File: src/rtl/bit_align_multi.sv
// Multi-lane IDELAY bit aligner: sweeps all taps and centres each lane in its widest passing window.
// Optional post-alignment link monitor with automatic re-sweep: define BIT_ALIGN_MONITOR_EN.
module bit_align_multi #(
  parameter int DATA_WIDTH    = 10,
  parameter int NUM_LANES     = 4,
  parameter int TAP_NUMS      = 32,
  parameter int TAP_W         = 5,
  parameter int SETTLE_CYCLES = 4,
  parameter int SAMPLE_CYCLES = 16,
  parameter int MIN_EYE       = 3
) (
  input  logic                            clk,
  input  logic                            reset_n,
  input  logic                            enable,
  input  logic                            idelayCtrl_rdy,
  input  logic [NUM_LANES*DATA_WIDTH-1:0] master_data,
  input  logic [NUM_LANES*DATA_WIDTH-1:0] slave_data,
  output logic [NUM_LANES*TAP_W-1:0]      tap_value,
  output logic [NUM_LANES-1:0]            lane_fail,
  output logic                            bit_align_done
);

  localparam logic [2:0] IDLE   = 3'd0;
  localparam logic [2:0] SETTLE = 3'd1;
  localparam logic [2:0] SAMPLE = 3'd2;
  localparam logic [2:0] NEXT   = 3'd3;
  localparam logic [2:0] CENTER = 3'd4;
  localparam logic [2:0] DONE   = 3'd5;

  localparam int CNT_MAX = (SETTLE_CYCLES > SAMPLE_CYCLES) ? SETTLE_CYCLES : SAMPLE_CYCLES;
  localparam int CNT_W   = $clog2(CNT_MAX);
  localparam int LEN_W   = TAP_W + 1;

  logic [2:0]                            state_q, state_d;
  logic [TAP_W-1:0]                      scan_q, scan_d;
  logic [CNT_W-1:0]                      cnt_q, cnt_d;
  logic [NUM_LANES-1:0]                  match_q, match_d;
  logic [NUM_LANES-1:0]                  good_q, good_d;
  logic [NUM_LANES-1:0][LEN_W-1:0]       cur_len_q, cur_len_d, best_len_q, best_len_d;
  logic [NUM_LANES-1:0][TAP_W-1:0]       cur_start_q, cur_start_d, best_start_q, best_start_d;
  logic [NUM_LANES-1:0][TAP_W-1:0]       tap_q, tap_d;
  logic [NUM_LANES-1:0]                  fail_q, fail_d;
  logic                                  done_q, done_d;
  logic                                  start_sweep;

  logic [NUM_LANES-1:0][LEN_W-1:0]       nx_cur_len, nx_best_len;
  logic [NUM_LANES-1:0][TAP_W-1:0]       nx_cur_start, nx_best_start, nx_tap;
  logic [NUM_LANES-1:0]                  nx_fail;

`ifdef BIT_ALIGN_MONITOR_EN
  logic [NUM_LANES-1:0][3:0]             mon_q, mon_d;
  logic                                  mon_trip;
`endif

  assign tap_value      = tap_q;
  assign lane_fail      = fail_q;
  assign bit_align_done = done_q;

  // Tracker update for the tap just sampled, plus the centre it would imply if it were the last tap.
  always_comb begin
    for (int unsigned i = 0; i < NUM_LANES; i++) begin
      match_d[i]       = master_data[i*DATA_WIDTH +: DATA_WIDTH] == ~slave_data[i*DATA_WIDTH +: DATA_WIDTH];
      nx_cur_len[i]    = '0;
      nx_cur_start[i]  = cur_start_q[i];
      if (good_q[i]) begin
        nx_cur_len[i] = cur_len_q[i] + LEN_W'(1);
        if (cur_len_q[i] == '0) nx_cur_start[i] = scan_q;
      end
      nx_best_len[i]   = best_len_q[i];
      nx_best_start[i] = best_start_q[i];
      if (nx_cur_len[i] > best_len_q[i]) begin
        nx_best_len[i]   = nx_cur_len[i];
        nx_best_start[i] = nx_cur_start[i];
      end
      nx_fail[i] = nx_best_len[i] < LEN_W'(MIN_EYE);
      nx_tap[i]  = nx_fail[i] ? '0
                 : TAP_W'({1'b0, nx_best_start[i]} + ((nx_best_len[i] - LEN_W'(1)) >> 1));
    end
  end

  always_comb begin
    state_d      = state_q;
    scan_d       = scan_q;
    cnt_d        = cnt_q;
    good_d       = good_q;
    cur_len_d    = cur_len_q;
    cur_start_d  = cur_start_q;
    best_len_d   = best_len_q;
    best_start_d = best_start_q;
    tap_d        = tap_q;
    fail_d       = fail_q;
    start_sweep  = 1'b0;
`ifdef BIT_ALIGN_MONITOR_EN
    mon_d        = '0;
    mon_trip     = 1'b0;
`endif
    if (state_q != IDLE && !enable) begin
      state_d      = IDLE;
      scan_d       = '0;
      cnt_d        = '0;
      good_d       = '0;
      cur_len_d    = '0;
      cur_start_d  = '0;
      best_len_d   = '0;
      best_start_d = '0;
      tap_d        = '0;
      fail_d       = '0;
    end else if (state_q != IDLE && !idelayCtrl_rdy) begin
`ifdef BIT_ALIGN_MONITOR_EN
      mon_d = mon_q;
`endif
    end else begin
      case (state_q)
        IDLE:   if (enable && idelayCtrl_rdy) start_sweep = 1'b1;
        SETTLE: begin
          if (cnt_q == CNT_W'(SETTLE_CYCLES - 1)) begin
            cnt_d   = '0;
            good_d  = '1;
            state_d = SAMPLE;
          end else begin
            cnt_d = cnt_q + CNT_W'(1);
          end
        end
        SAMPLE: begin
          good_d = good_q & match_q;
          if (cnt_q == CNT_W'(SAMPLE_CYCLES - 1)) begin
            cnt_d   = '0;
            state_d = NEXT;
          end else begin
            cnt_d = cnt_q + CNT_W'(1);
          end
        end
        NEXT: begin
          cur_len_d    = nx_cur_len;
          cur_start_d  = nx_cur_start;
          best_len_d   = nx_best_len;
          best_start_d = nx_best_start;
          // Final taps are loaded on entry to CENTER so they settle a cycle ahead of done.
          if (scan_q == TAP_W'(TAP_NUMS - 1)) begin
            tap_d   = nx_tap;
            fail_d  = nx_fail;
            state_d = CENTER;
          end else begin
            scan_d  = scan_q + TAP_W'(1);
            tap_d   = {NUM_LANES{TAP_W'(scan_q + TAP_W'(1))}};
            state_d = SETTLE;
          end
        end
        CENTER: state_d = DONE;
        DONE: begin
`ifdef BIT_ALIGN_MONITOR_EN
          for (int unsigned i = 0; i < NUM_LANES; i++) begin
            mon_d[i] = match_q[i] ? 4'd0 : ((mon_q[i] == 4'd8) ? 4'd8 : mon_q[i] + 4'd1);
            if (mon_q[i] == 4'd8 && !fail_q[i]) mon_trip = 1'b1;
          end
          if (mon_trip) begin
            start_sweep = 1'b1;
            mon_d       = '0;
          end
`endif
        end
        default: state_d = IDLE;
      endcase
      if (start_sweep) begin
        state_d      = SETTLE;
        scan_d       = '0;
        cnt_d        = '0;
        good_d       = '0;
        cur_len_d    = '0;
        cur_start_d  = '0;
        best_len_d   = '0;
        best_start_d = '0;
        tap_d        = '0;
        fail_d       = '0;
      end
    end
    done_d = (state_d == DONE);
  end

  always_ff @(posedge clk) begin
    if (!reset_n) begin
      state_q      <= IDLE;
      scan_q       <= '0;
      cnt_q        <= '0;
      match_q      <= '0;
      good_q       <= '0;
      cur_len_q    <= '0;
      cur_start_q  <= '0;
      best_len_q   <= '0;
      best_start_q <= '0;
      tap_q        <= '0;
      fail_q       <= '0;
      done_q       <= 1'b0;
`ifdef BIT_ALIGN_MONITOR_EN
      mon_q        <= '0;
`endif
    end else begin
      state_q      <= state_d;
      scan_q       <= scan_d;
      cnt_q        <= cnt_d;
      match_q      <= match_d;
      good_q       <= good_d;
      cur_len_q    <= cur_len_d;
      cur_start_q  <= cur_start_d;
      best_len_q   <= best_len_d;
      best_start_q <= best_start_d;
      tap_q        <= tap_d;
      fail_q       <= fail_d;
      done_q       <= done_d;
`ifdef BIT_ALIGN_MONITOR_EN
      mon_q        <= mon_d;
`endif
    end
  end

endmodule

File: config.mk
export PLATFORM = ihp-sg13g2
export DESIGN_NAME = bit_align_multi
export DESIGN_NICKNAME = d
export VERILOG_FILES = /design/src/rtl/bit_align_multi.sv
export SDC_FILE = /design/constraint.sdc
export NUM_CORES = 1
export LEC_CHECK = 0
export ABC_AREA = 1
export BUFFER_PORTS_ARGS = -buffer_cell sg13g2_buf_2
export CAP_MARGIN = 10
export CORE_MARGIN = 35
export CORE_UTILIZATION = 45
export CTS_BUF_LIST = sg13g2_buf_4
export DETAILED_ROUTE_END_ITERATION = 12
export PLACE_DENSITY_LB_ADDON = 0.1
export SYNTH_ARGS = -nofsm -noshare
export SYNTH_HDL_FRONTEND = slang
export SYNTH_SLANG_ARGS = --single-unit
File: constraint.sdc
create_clock -name clk -period 2.2 [get_ports clk]
set_input_delay 0.44 -clock clk [delete_from_list [all_inputs] [get_ports clk]]
set_output_delay 0.44 -clock clk [all_outputs]
set_load 0.03 [all_outputs]
Yosys cells after proc, flatten, opt, wreduce, memory -nomap -nowiden
Cells that the tools add are included.
{ "word_totals": {"register_bits": 133, "elab_cells": 151, "input_bits": 84} }
{ "op_classes": {"n_addsub": 14, "order_cmp": 8, "n_eq_ne": 15, "n_reduce_logical": 21, "mux": 59, "bitwise": 7} }
{ "ops": {"columns": ["operator", "n"], "rows": [
  ["$mux W20", 7],
  ["$mux W24", 4],
  ["$mux W5", 19],
  ["$mux W6", 8],
  ["$eq A10 B10 Y1", 4],
  ["$not A10 Y10", 4],
  ["$mux W4", 8],
  ["$add A6 B1 Y6 const B", 4],
  ["$gt A6 B6 Y1", 4],
  ["$logic_not A6 Y1", 4],
  ["$lt A6 B2 Y1 const B", 4],
  ["$sub A6 B1 Y6 const B", 4],
  ["$add A5 B5 Y5", 4],
  ["$mux W3", 6],
  ["$pmux W4 S2", 2],
  ["$pmux W3 S5", 1],
  ["$eq A3 B3 Y1 const B", 3],
  ["$reduce_and A3 Y1", 3],
  ["$eq A3 B2 Y1 const B", 2],
  ["$reduce_bool A3 Y1", 2],
  ["$add A5 B1 Y5 const B", 1],
  ["$eq A5 B5 Y1 const B", 1],
  ["$add A4 B1 Y4 const B", 1],
  ["$and A4 B4 Y4", 1],
  ["13 further kinds", 23]
]} }

Longest topological paths before layout
Gate-level depths: netlist of run 1.
{ "depth": {"depth_word": 10, "ltp_mapped": 23, "ltp_nobuf": 22} }

Worst setup path after synthesis of run 1
OpenSTA, ideal clock, no wires.
{ "synth_path": {"path_kind": "register to register", "start": "register cur_len_q[19] (netlist bit)", "end": "register tap_q, in the netlist tap_value[19]", "t_arrival_ns": 1.829, "period_less_slack_ns": 1.954, "required_ns": 2.076, "stages_incl_launch_ff": 21, "setup_ns": 0.124, "setup_slack_ns": 0.246, "cell_sequence": "dfrbpq_1 > buf_8 > nand3_1 > nor2_2 > nand2_2 > nand2_2 > nand3_1 > nand2_1 > nand3_1 > nand2_2 > nand2_2 > nand2_2 > nand3_1 > o21ai_1 > nand2_2 > xnor2_1 > nand2_2 > nand2_1 > nand2b_1 > nand3_1 > a21oi_1"} }
{ "synth_between": {"elab_chain_cells": 10, "word_cells_on_any_way": 15, "classes_between": "add/sub (3); order compare (2); mux (9); reduce/logical (1)"} }
{ "synth_lines": {"columns": ["element", "line_no", "source"], "rows": [
  ["start: declaration", "39", "logic [NUM_LANES-1:0][LEN_W-1:0] cur_len_q, cur_len_d, best_len_q, best_len_d;"],
  ["start signal: assignment", "203", "cur_len_q <= cur_len_d;"],
  ["$add A6 B1 Y6", "66", "nx_cur_len[i] = cur_len_q[i] + LEN_W'(1);"],
  ["$mux W6", "65", "if (good_q[i]) begin"],
  ["$gt A6 B6 Y1", "71", "if (nx_cur_len[i] > best_len_q[i]) begin"],
  ["$mux W6", "71", null],
  ["$sub A6 B1 Y6", "77", ": TAP_W'({1'b0, nx_best_start[i]} + ((nx_best_len[i] - LEN_W'(1)) >> 1));"],
  ["$add A5 B5 Y5", "77", null],
  ["$mux W5 *", "76", "nx_tap[i] = nx_fail[i] ? '0"],
  ["$mux W20 *", "139", "if (scan_q == TAP_W'(TAP_NUMS - 1)) begin"],
  ["$mux W20 *", "113", "case (state_q)"],
  ["$mux W20 *", "164", "if (start_sweep) begin"],
  ["end signal: assignment", "207", "tap_q <= tap_d;"],
  ["end: declaration", "41", "logic [NUM_LANES-1:0][TAP_W-1:0] tap_q, tap_d;"]
]} }
Mark *: on every way between the ends. The rest lies on a longest branch, timed or not. The select of a mux whose other input is x is not followed.
A chain may end at the register's enable or synchronous reset.

Worst setup path in the final report of run 1
{ "layout_path": {"start": "register cur_len_q[1] (netlist bit)", "end": "register tap_q, in the netlist tap_value[4]"} }
Same word-level chain as after synthesis.

==> results of run 1 <==
[power groups by stage]
| stage | combinational [mW] | sequential (mW) | clock (mW) |
|---|---|---|---|
| 5_1_grt | 3.42 | 3.59 | 1.63 |
| 6_report | 3.05 | 3.58 | 1.48 |
| 2_1_floorplan | 1.99 | 3.65 | 0 |
| 3_5_place_dp | 2.76 | 3.61 | 0 |
| 4_1_cts | 2.77 | 3.58 | 1.51 |
| 3_3_place_gp | 2.72 | 3.61 | 0 |
[cell families (layout without fill, tap and decap cells)]
group	count (synthesis)	count (layout)	share of synthesized area
flip-flops	133	133	0.416
other	1	133	0.000463
buffers and inverters	193	435	0.0849
AO/OA/AOI/OAI	277	277	0.175
XOR/XNOR	32	32	0.0297
AND/OR/NAND/NOR	558	558	0.294
[flip-flops by register name, summed over array words and instances (netlist names)]
name	count
bit_align_done	1
best_len_q	24
best_start_q	20
state_q	3
tap_value	20
scan_q	5
cnt_q	4
cur_start_q	20
lane_fail	4
cur_len_q	24
match_q	4
good_q	4
[how the worst max path moves through the flow]
stage	from	end	slack [ns]	cells past startpoint
after global placement	cur_len_q[19]	tap_value[19]	0.08	20
final	cur_len_q[1]	tap_value[4]	0.04	20
after floorplan	cur_len_q[19]	tap_value[19]	0.25	20
after detailed placement	cur_len_q[19]	tap_value[19]	0.01	20
after CTS	cur_len_q[19]	tap_value[19]	0.01	20
after global routing	cur_len_q[2]	tap_value[4]	-0.14	19
[through the flow]
step | instance area, um^2 | hold slack [ns] | TNS, ns | worst slack [ns]
5_1_grt | 19000 | 0.205 | -0.770 | -0.139
3_3_place_gp | 17700 | 0.279 | 0 | 0.0804
6_report | 19000 | 0.243 | 0 | 0.0371
3_5_place_dp | 17700 | 0.278 | 0 | 0.0119
4_1_cts | 18500 | 0.219 | 0 | 0.0113
2_1_floorplan | 16600 | 0.264 | 0 | 0.246
[area by class of cell]
cell class,instances,area [um^2],area share
Multi-Input combinational cell,867,7960,0.419
Sequential cell,133,6530,0.343
Timing Repair Buffer,243,2060,0.108
Tie cell,133,965,0.0507
Inverter,138,764,0.0402
Clock buffer,49,711,0.0374
Clock inverter,5,27.2,0.00143
[timing repair]
item,4_1_cts,5_1_grt
gates resized for setup,0,55
setup buffers,1,44
pin swaps,2,41
setup endpoints to repair,1,23
endpoints found under the hold margin,0,0
[layer usage]
layer   vias up  track usage  wire length (um)
Metal2     3803        0.153             17000
Metal3      160        0.127             17300
Metal4        2     0.000325              1080
Metal1     4675            -                 -
Metal5        -            0                25
[tightest hold or removal path, stage by stage]
cell	delay, ns
buf_2	0.06
xnor2_1	0.06
nor4_1	0.04
[cells in the mapped netlist (all sizes together) (2+ instances only)]
master  count  share of area
nand4       9         0.0063
dfrbpq    133           0.42
xor2       10         0.0093
nand3      86          0.050
or2         2         0.0012
nand3b      7         0.0057
and2        2         0.0012
nand2     194          0.096
a21oi     110          0.067
buf        55          0.037
inv       138          0.048
a221oi      4         0.0037
nor3       16         0.0097
nand2b     48          0.029
o21ai      84          0.049
a22oi      68          0.047
nor2b       8         0.0046
nor4       11         0.0076
xnor2      22          0.020
nor2      174          0.082
a21o       11         0.0089
==> flow_summary.yaml, run 1 <==
outcome:
  outcome: "finished with violations"
  violations: "fanout limit"
detailed_routing:
  drtIter0Drc: 392
  finalWirelength_mm: 35.4
  drc: 0
  vias_per_cell: 5.51
  first_pass_iters: 4
  wl_per_cell_um: 22.5
  num_vias: 8640
  drtAntennaViolNets: 0
placed_design:
  portBuffers: 108
  dpl.cell_count: 1469
  dpl.hpwl_mm: 28.0
  routabilityCongestion: 0.605
synthesis:
  yosysWarnings: 1
  yosysSeqAreaShare: 0.416
  ys.flop_type: "dfrbpq_1"
  synthCells: 1194
  synth.ff_latch_count: 133
  synthDistinctLibCells: 31
  syn_area_per_cell_um2: 13.1
  synthesis.area_um2: 15700
critical_path:
  rrSetupSlack_ns: 0.04
  crit_path_end_kind: "flop"
  r2r-start: "cur_len_q[1]"
  slowest_delay_ns: 0.21
  reg2reg_depth: 20
  cp.arrival_ns: 2.42
  path_max_fanout: 5
  critPathTopFamily: "simple AND/OR/NAND/NOR gates"
  start_kind: "flop"
  worstPathCellList: "nand3_1 > buf_1 > nand2_2 > nand2_1 > nor2_2 > nor2_1 > a21oi_1 > nand3_1 > buf_1 > nand3_1 > nand2_2 > inv_1 > nand2b_1 > a21oi_2 > a21oi_2 > o21ai_1 > nand2_2 > nand3_1 > nand3_1 > a21oi_1"
  r2r-end: "tap_value[4]"
  worstPathRequired_ns: 2.45
  slowest_stage: "dfrbpq_2"
  critPathKind: "flop to flop"
  cp_common_cell: "nand3_1"
  cp_num_buf_inv: 3
worst_hold_path:
  min_path_cells: 3
  hold_start: "slave_data[13]"
  min_to: "match_q[1]"
  holdCritPathClass: "input pin to flop"
floorplan:
  coreArea_um2: 33800
  rows: 48
  die_y_um: 257
  die_w_um: 257
  ios: 109
  start_util: 0.463
  num_tap_cells: 0
  dieArea_um2: 65800
cts:
  cts_sinks: 133
  insertion_delay_ns: 0.39
  clockBufferDepth: 3
  root_buffer: "buf_4"
  htreeDepth: 5
  cts_tree: "built"
  numCtsBuffers: 49
  hold_buffers: 0
  clk_pin_slew_ns: 0.04
sta:
  setup_viol: 0
  period_share: 0.983
  fin_crit_ns: 2.16
  finalHoldViolations: 0
  grt_setup_unrepaired: "true"
  slew_headroom: 0.797
  max_freq_ghz: 0.462
  drv_fanout: 1
  worstMarginPinSlew_ns: 0.508
  finClkSkew_ns: 0.00880
  drv_slew: 0
power_and_ir_drop:
  switching_share: 0.329
  p_total_mw: 8.11
  switchingPower_mw: 2.67
  seqPwrFrac: 0.441
  clockPowerShare: 0.182
  power.density_nw_per_um2: 426
  leakage_nw: 980
  vdd_ir_drop_max_mv: 10.5
  p_comb_frac: 0.376
  p_int_mw: 5.44
global_route:
  grt_pass1_wl_mm: 53.8
  antenna_found_initial: 0
  grt_pass1_vias: 8549
  gr-total-overflow: 0
  grt_max_degree: 17
  gr-usage-all-layers: 0.0695
job:
  drv_cap: 0
layout:
  layout_commonest_cell: "nor2_1"
  area_growth_syn_to_layout_pct: 21.5
  nNetsFinal: 1649
  num_antenna_cells: 0
  drive_above_1_share: 0.171
  final_cells: 1568
  final_cell_mix: "nor2_1, nand2_1, inv_1, tiehi, dfrbpq_1"
  fillers: 2044
  finish.utilization: 0.563
No activity file was read; power rests on OpenSTA's default activity.
==> run 2, diff against run 1 <==
--- a/config.mk
+++ b/config.mk
@@ -8,11 +8,13 @@
 export ABC_AREA = 1
 export BUFFER_PORTS_ARGS = -buffer_cell sg13g2_buf_2
 export CAP_MARGIN = 10
+export CORE_ASPECT_RATIO = 0.8
 export CORE_MARGIN = 35
 export CORE_UTILIZATION = 45
 export CTS_BUF_LIST = sg13g2_buf_4
 export DETAILED_ROUTE_END_ITERATION = 12
 export PLACE_DENSITY_LB_ADDON = 0.1
+export REMOVE_ABC_BUFFERS = 1
 export SYNTH_ARGS = -nofsm -noshare
 export SYNTH_HDL_FRONTEND = slang
 export SYNTH_SLANG_ARGS = --single-unit
==> flow_summary.yaml, run 2 (same netlist as run 1, synthesis figures left out) <==
sta:
  finClkSkew_ns: 0.0124
  drv_fanout: 1
  worstMarginPinSlew_ns: 0.519
  timing.final.ws_setup_ns: 0.0403
  finalHoldViolations: 0
  hold_ws_ns: 0.251
  setup_viol: 0
  fin_crit_ns: 2.16
  slew_headroom: 0.793
  drv_slew: 0
  fin_setup_tns_ns: 0
  period_share: 0.982
  grt_setup_unrepaired: "true"
  max_freq_ghz: 0.463
floorplan:
  num_tap_cells: 0
  die_y_um: 237
  rows: 43
  dieArea_um2: 66000
  die_w_um: 279
  coreArea_um2: 33900
  ios: 109
  start_util: 0.463
cts:
  clockBufferDepth: 3
  clk_pin_slew_ns: 0.04
  htreeDepth: 5
  numCtsBuffers: 49
  insertion_delay_ns: 0.39
  hold_buffers: 0
  cts_sinks: 133
  root_buffer: "buf_4"
  cts_tree: "built"
critical_path:
  reg2reg_depth: 19
  cp_num_buf_inv: 4
  critPathTopFamily: "simple AND/OR/NAND/NOR gates"
  start_kind: "flop"
  critPathKind: "flop to flop"
  cp.arrival_ns: 2.42
  worstPathCellList: "nand3_1 > nor2_2 > buf_1 > nand3_1 > nand3_1 > nand2_1 > nand3_1 > buf_1 > nand3_1 > nand2_2 > nand3_1 > buf_4 > xnor2_1 > nor2_2 > o21ai_1 > buf_1 > o21ai_1 > nand2b_1 > a21oi_1"
  cp_common_cell: "nand3_1"
  r2r-start: "cur_len_q[7]"
  worstPathRequired_ns: 2.46
  path_max_fanout: 5
  crit_path_end_kind: "flop"
  slowest_delay_ns: 0.21
  crit_start: "cur_len_q[7]"
  crit_cells: 19
  slowest_stage: "dfrbpq_2"
detailed_routing:
  drtAntennaViolNets: 0
  vias_per_cell: 5.53
  finalWirelength_mm: 35.1
  first_pass_iters: 4
  drtIter0Drc: 355
  num_vias: 8713
  drc: 0
  wl_per_cell_um: 22.3
job:
  drv_cap: 0
outcome:
  outcome: "finished with violations"
  violations: "fanout limit"
worst_hold_path:
  holdCritPathClass: "input pin to flop"
  min_path_cells: 3
  hold_start: "slave_data[18]"
layout:
  layout_commonest_cell: "nor2_1"
  largestRegisters: "best_len_q (24), cur_len_q (24)"
  num_antenna_cells: 0
  area_growth_syn_to_layout_pct: 22.0
  final_cell_mix: "nor2_1, nand2_1, inv_1, tiehi, buf_1"
  nNetsFinal: 1656
  final_cells: 1575
  post-route-cell-area_um2: 19100
  drive_above_1_share: 0.172
  finish.utilization: 0.564
global_route:
  grt_max_degree: 17
  grt_pass1_wl_mm: 52.9
  grt_pass1_vias: 8614
  gr-total-overflow: 0
  antenna_found_initial: 0
  gr-usage-all-layers: 0.0679
power_and_ir_drop:
  leakage_nw: 989
  power.density_nw_per_um2: 428
  p_total_mw: 8.18
  vdd_ir_drop_max_mv: 26.3
placed_design:
  portBuffers: 108
  routabilityCongestion: 0.592
  place_ws_ns: -0.0201
  dpl.hpwl_mm: 27.6
  dpl_cell_area_um2: 17700
  dpl.cell_count: 1468
[run 2: changes by cell type in the layout (fill, tap and decap cells not counted), sizes merged]
cell,change
buf,+7
[run 2: final timing paths]
| kind | to | slack [ns] |
|---|---|---|
| max reg2reg | tap_value[8] | 0.04 |
| min | match_q[1] | 0.25 |
| min reg2reg | cnt_q[2] | 0.29 |
| max | tap_value[8] | 0.04 |
[run 2: metal layers]
layer | share of wire | vias up | track usage | wire (um)
Metal5 | 0 | - | 0 | 0
Metal4 | 0.025 | 0 | 0.000393 | 868
Metal3 | 0.51 | 145 | 0.131 | 18000
Metal2 | 0.46 | 3876 | 0.141 | 16300
Metal1 | - | 4692 | - | -
[run 2: cell type report]
cell class,instances,area [um^2]
sequential,133,6540
clock buffer,49,711
timing repair buffer,250,2110
fill,1978,14800
clock inverter,5,27.2
tie,133,965
multi-input combinational,867,7990
inverter,138,762
[run 2: timing repair]
item                       in CTS  in global routing
pin swaps                       0                 37
gates resized for setup         0                 67
setup endpoints to repair       1                 23
setup buffers                   2                 51
[run 2: worst reg2reg max path, stage by stage (launching register included)]
cell and delay [ns]:
dfrbpq_2 0.21, nand3_1 0.14, nor2_2 0.12, buf_1 0.09, nand3_1 0.08, nand3_1 0.10
nand2_1 0.06, nand3_1 0.06, buf_1 0.10, nand3_1 0.11, nand2_2 0.08, nand3_1 0.09
buf_4 0.11, xnor2_1 0.14, nor2_2 0.07, o21ai_1 0.15, buf_1 0.11, o21ai_1 0.05
nand2b_1 0.10, a21oi_1 0.06
[run 2: report_power, final]
part	internal (mW)	total (mW)	switching, mW
sequential	3.49	3.58	0.0870
clock	0.818	1.47	0.653
combinational	1.18	3.12	1.94
total	5.49	8.18	2.68
==> run 3, diff against run 2 <==
==> constraint.sdc (replaced) <==
create_clock -name clk -period 2.3 [get_ports clk]
set_input_delay 0.46 -clock clk [delete_from_list [all_inputs] [get_ports clk]]
set_output_delay 0.46 -clock clk [all_outputs]
set_load 0.03 [all_outputs]
==> flow_summary.yaml, run 3 (same netlist as run 1, synthesis figures left out) <==
sta:
  max_freq_ghz: 0.464
  worstMarginPinSlew_ns: 0.382
  drv_slew: 0
  hold_ws_ns: 0.266
  period_share: 0.936
  setup_viol: 0
  slew_headroom: 0.848
  drv_fanout: 1
  finClkSkew_ns: 0.0137
  grt_setup_unrepaired: "true"
  finalHoldViolations: 0
  fin_crit_ns: 2.15
power_and_ir_drop:
  leakage_nw: 1000
  switching_share: 0.326
  power.density_nw_per_um2: 409
  switchingPower_mw: 2.50
  clockPowerShare: 0.183
  vdd_ir_drop_max_mv: 8.89
  p_comb_frac: 0.372
  p_int_mw: 5.17
  seqPwrFrac: 0.445
detailed_routing:
  wl_metal4_um: 348
  drc: 0
  drtIter0Drc: 344
  drtAntennaViolNets: 0
  num_vias: 8359
  vias_per_cell: 5.43
  first_pass_iters: 5
  wl_per_cell_um: 22.2
  wl_metal3_mm: 17.6
  finalWirelength_mm: 34.2
  wl_metal2_mm: 16.2
floorplan:
  rows: 43
  start_util: 0.463
  die_y_um: 237
  die_w_um: 279
  dieArea_um2: 66000
  num_tap_cells: 0
  ios: 109
  coreArea_um2: 33900
layout:
  regArea_um2: 6530
  final_cell_mix: "nor2_1, nand2_1, inv_1, tiehi, dfrbpq_1"
  largestRegisters: "best_len_q (24), cur_len_q (24)"
  num_antenna_cells: 0
  fillers: 2015
  layout_commonest_cell: "nor2_1"
  multi_input_area_um2: 7910
  final_cells: 1540
  nNetsFinal: 1621
  drive_above_1_share: 0.164
  area_growth_syn_to_layout_pct: 19.7
global_route:
  grt_max_degree: 17
  gr-total-overflow: 0
  grt_pass1_vias: 8550
  gr-usage-all-layers: 0.0673
  antenna_found_initial: 0
  grt_pass1_wl_mm: 52.5
outcome:
  outcome: "finished with violations"
  violations: "fanout limit"
cts:
  cts_tree: "built"
  clk_pin_slew_ns: 0.04
  cts_sinks: 133
  insertion_delay_ns: 0.39
  clockBufferDepth: 3
  htreeDepth: 5
  numCtsBuffers: 49
  root_buffer: "buf_4"
worst_hold_path:
  holdCritPathClass: "input pin to flop"
  hold_start: "slave_data[14]"
critical_path:
  worstPathCellList: "nand3_1 > nor2_2 > nand2_2 > nand2_2 > nand3_1 > nand2_1 > nand3_1 > buf_1 > nand3_1 > nand2_2 > inv_1 > nand2_1 > a21oi_2 > a21oi_2 > o21ai_1 > nand2_2 > nand3_1 > nand3_1 > a21oi_1"
  slowest_delay_ns: 0.23
  slowest_stage: "dfrbpq_2"
  cp_common_cell: "nand3_1"
  start_kind: "flop"
  critPathTopFamily: "simple AND/OR/NAND/NOR gates"
  crit_start: "cur_len_q[19]"
  worstPathRequired_ns: 2.56
  cp_num_buf_inv: 2
  critPathKind: "flop to flop"
  cp.arrival_ns: 2.41
  r2r-start: "cur_len_q[19]"
  crit_path_end_kind: "flop"
  path_max_fanout: 7
placed_design:
  portBuffers: 108
  routabilityCongestion: 0.588
  dpl.hpwl_mm: 27.3
  dpl.cell_count: 1460
job:
  drv_cap: 0
[run 3: what timing repair did]
item / CTS / global route
endpoints found under the setup margin: 0 / 19
hold buffers: 0 / 0
resized for setup: 0 / 44
setup buffers: 0 / 26
[run 3: metal layers]
metal,track usage,share of wire
Metal2,0.140,0.47
Metal3,0.129,0.52
Metal4,0.000327,0.010
Metal5,0,0
[run 3: through the flow]
step                setup slack [ns]  utilization  TNS (ns)  power, mW  cell area (um^2)
finish                         0.147        0.554         0       7.67             18700
global route                 -0.0370        0.554    -0.137       8.14             18700
CTS                           0.0299        0.542         0       7.45             18400
detailed placement            0.0532        0.521         0       6.05             17600
global placement               0.102        0.521         0       6.03             17600
floorplan                      -4.08            -   -404.76       5.28             16000
[run 3: power groups by stage]
stage	logic (mW)	clock network, mW	registers, mW
floorplan	1.77	0	3.51
global placement	2.58	0	3.45
detailed placement	2.60	0	3.45
CTS	2.61	1.42	3.41
global route	3.18	1.54	3.42
finish	2.85	1.41	3.41
[run 3: path summary, 6_finish.rpt]
path / end / slack (ns) / cells past startpoint
worst max-delay path: tap_value[19] / 0.15 / 19
worst min-delay path: match_q[1] / 0.27 / 3
worst max register to register: tap_value[19] / 0.15 / 19
worst min register to register: cnt_q[2] / 0.29 / 2
[run 3: tightest hold or removal path, cell delays in order]
cell     delay [ns]
buf_2          0.06
xnor2_1        0.06
nor4_1         0.04
[run 3: cell type report]
| cell class | count | area share |
|---|---|---|
| Clock inverter | 5 | 0.00145 |
| Multi-Input combinational cell | 867 | 0.422 |
| Inverter | 138 | 0.0407 |
| Clock buffer | 49 | 0.0379 |
| Timing Repair Buffer | 215 | 0.0984 |
| Sequential cell | 133 | 0.348 |
| Tie cell | 133 | 0.0515 |
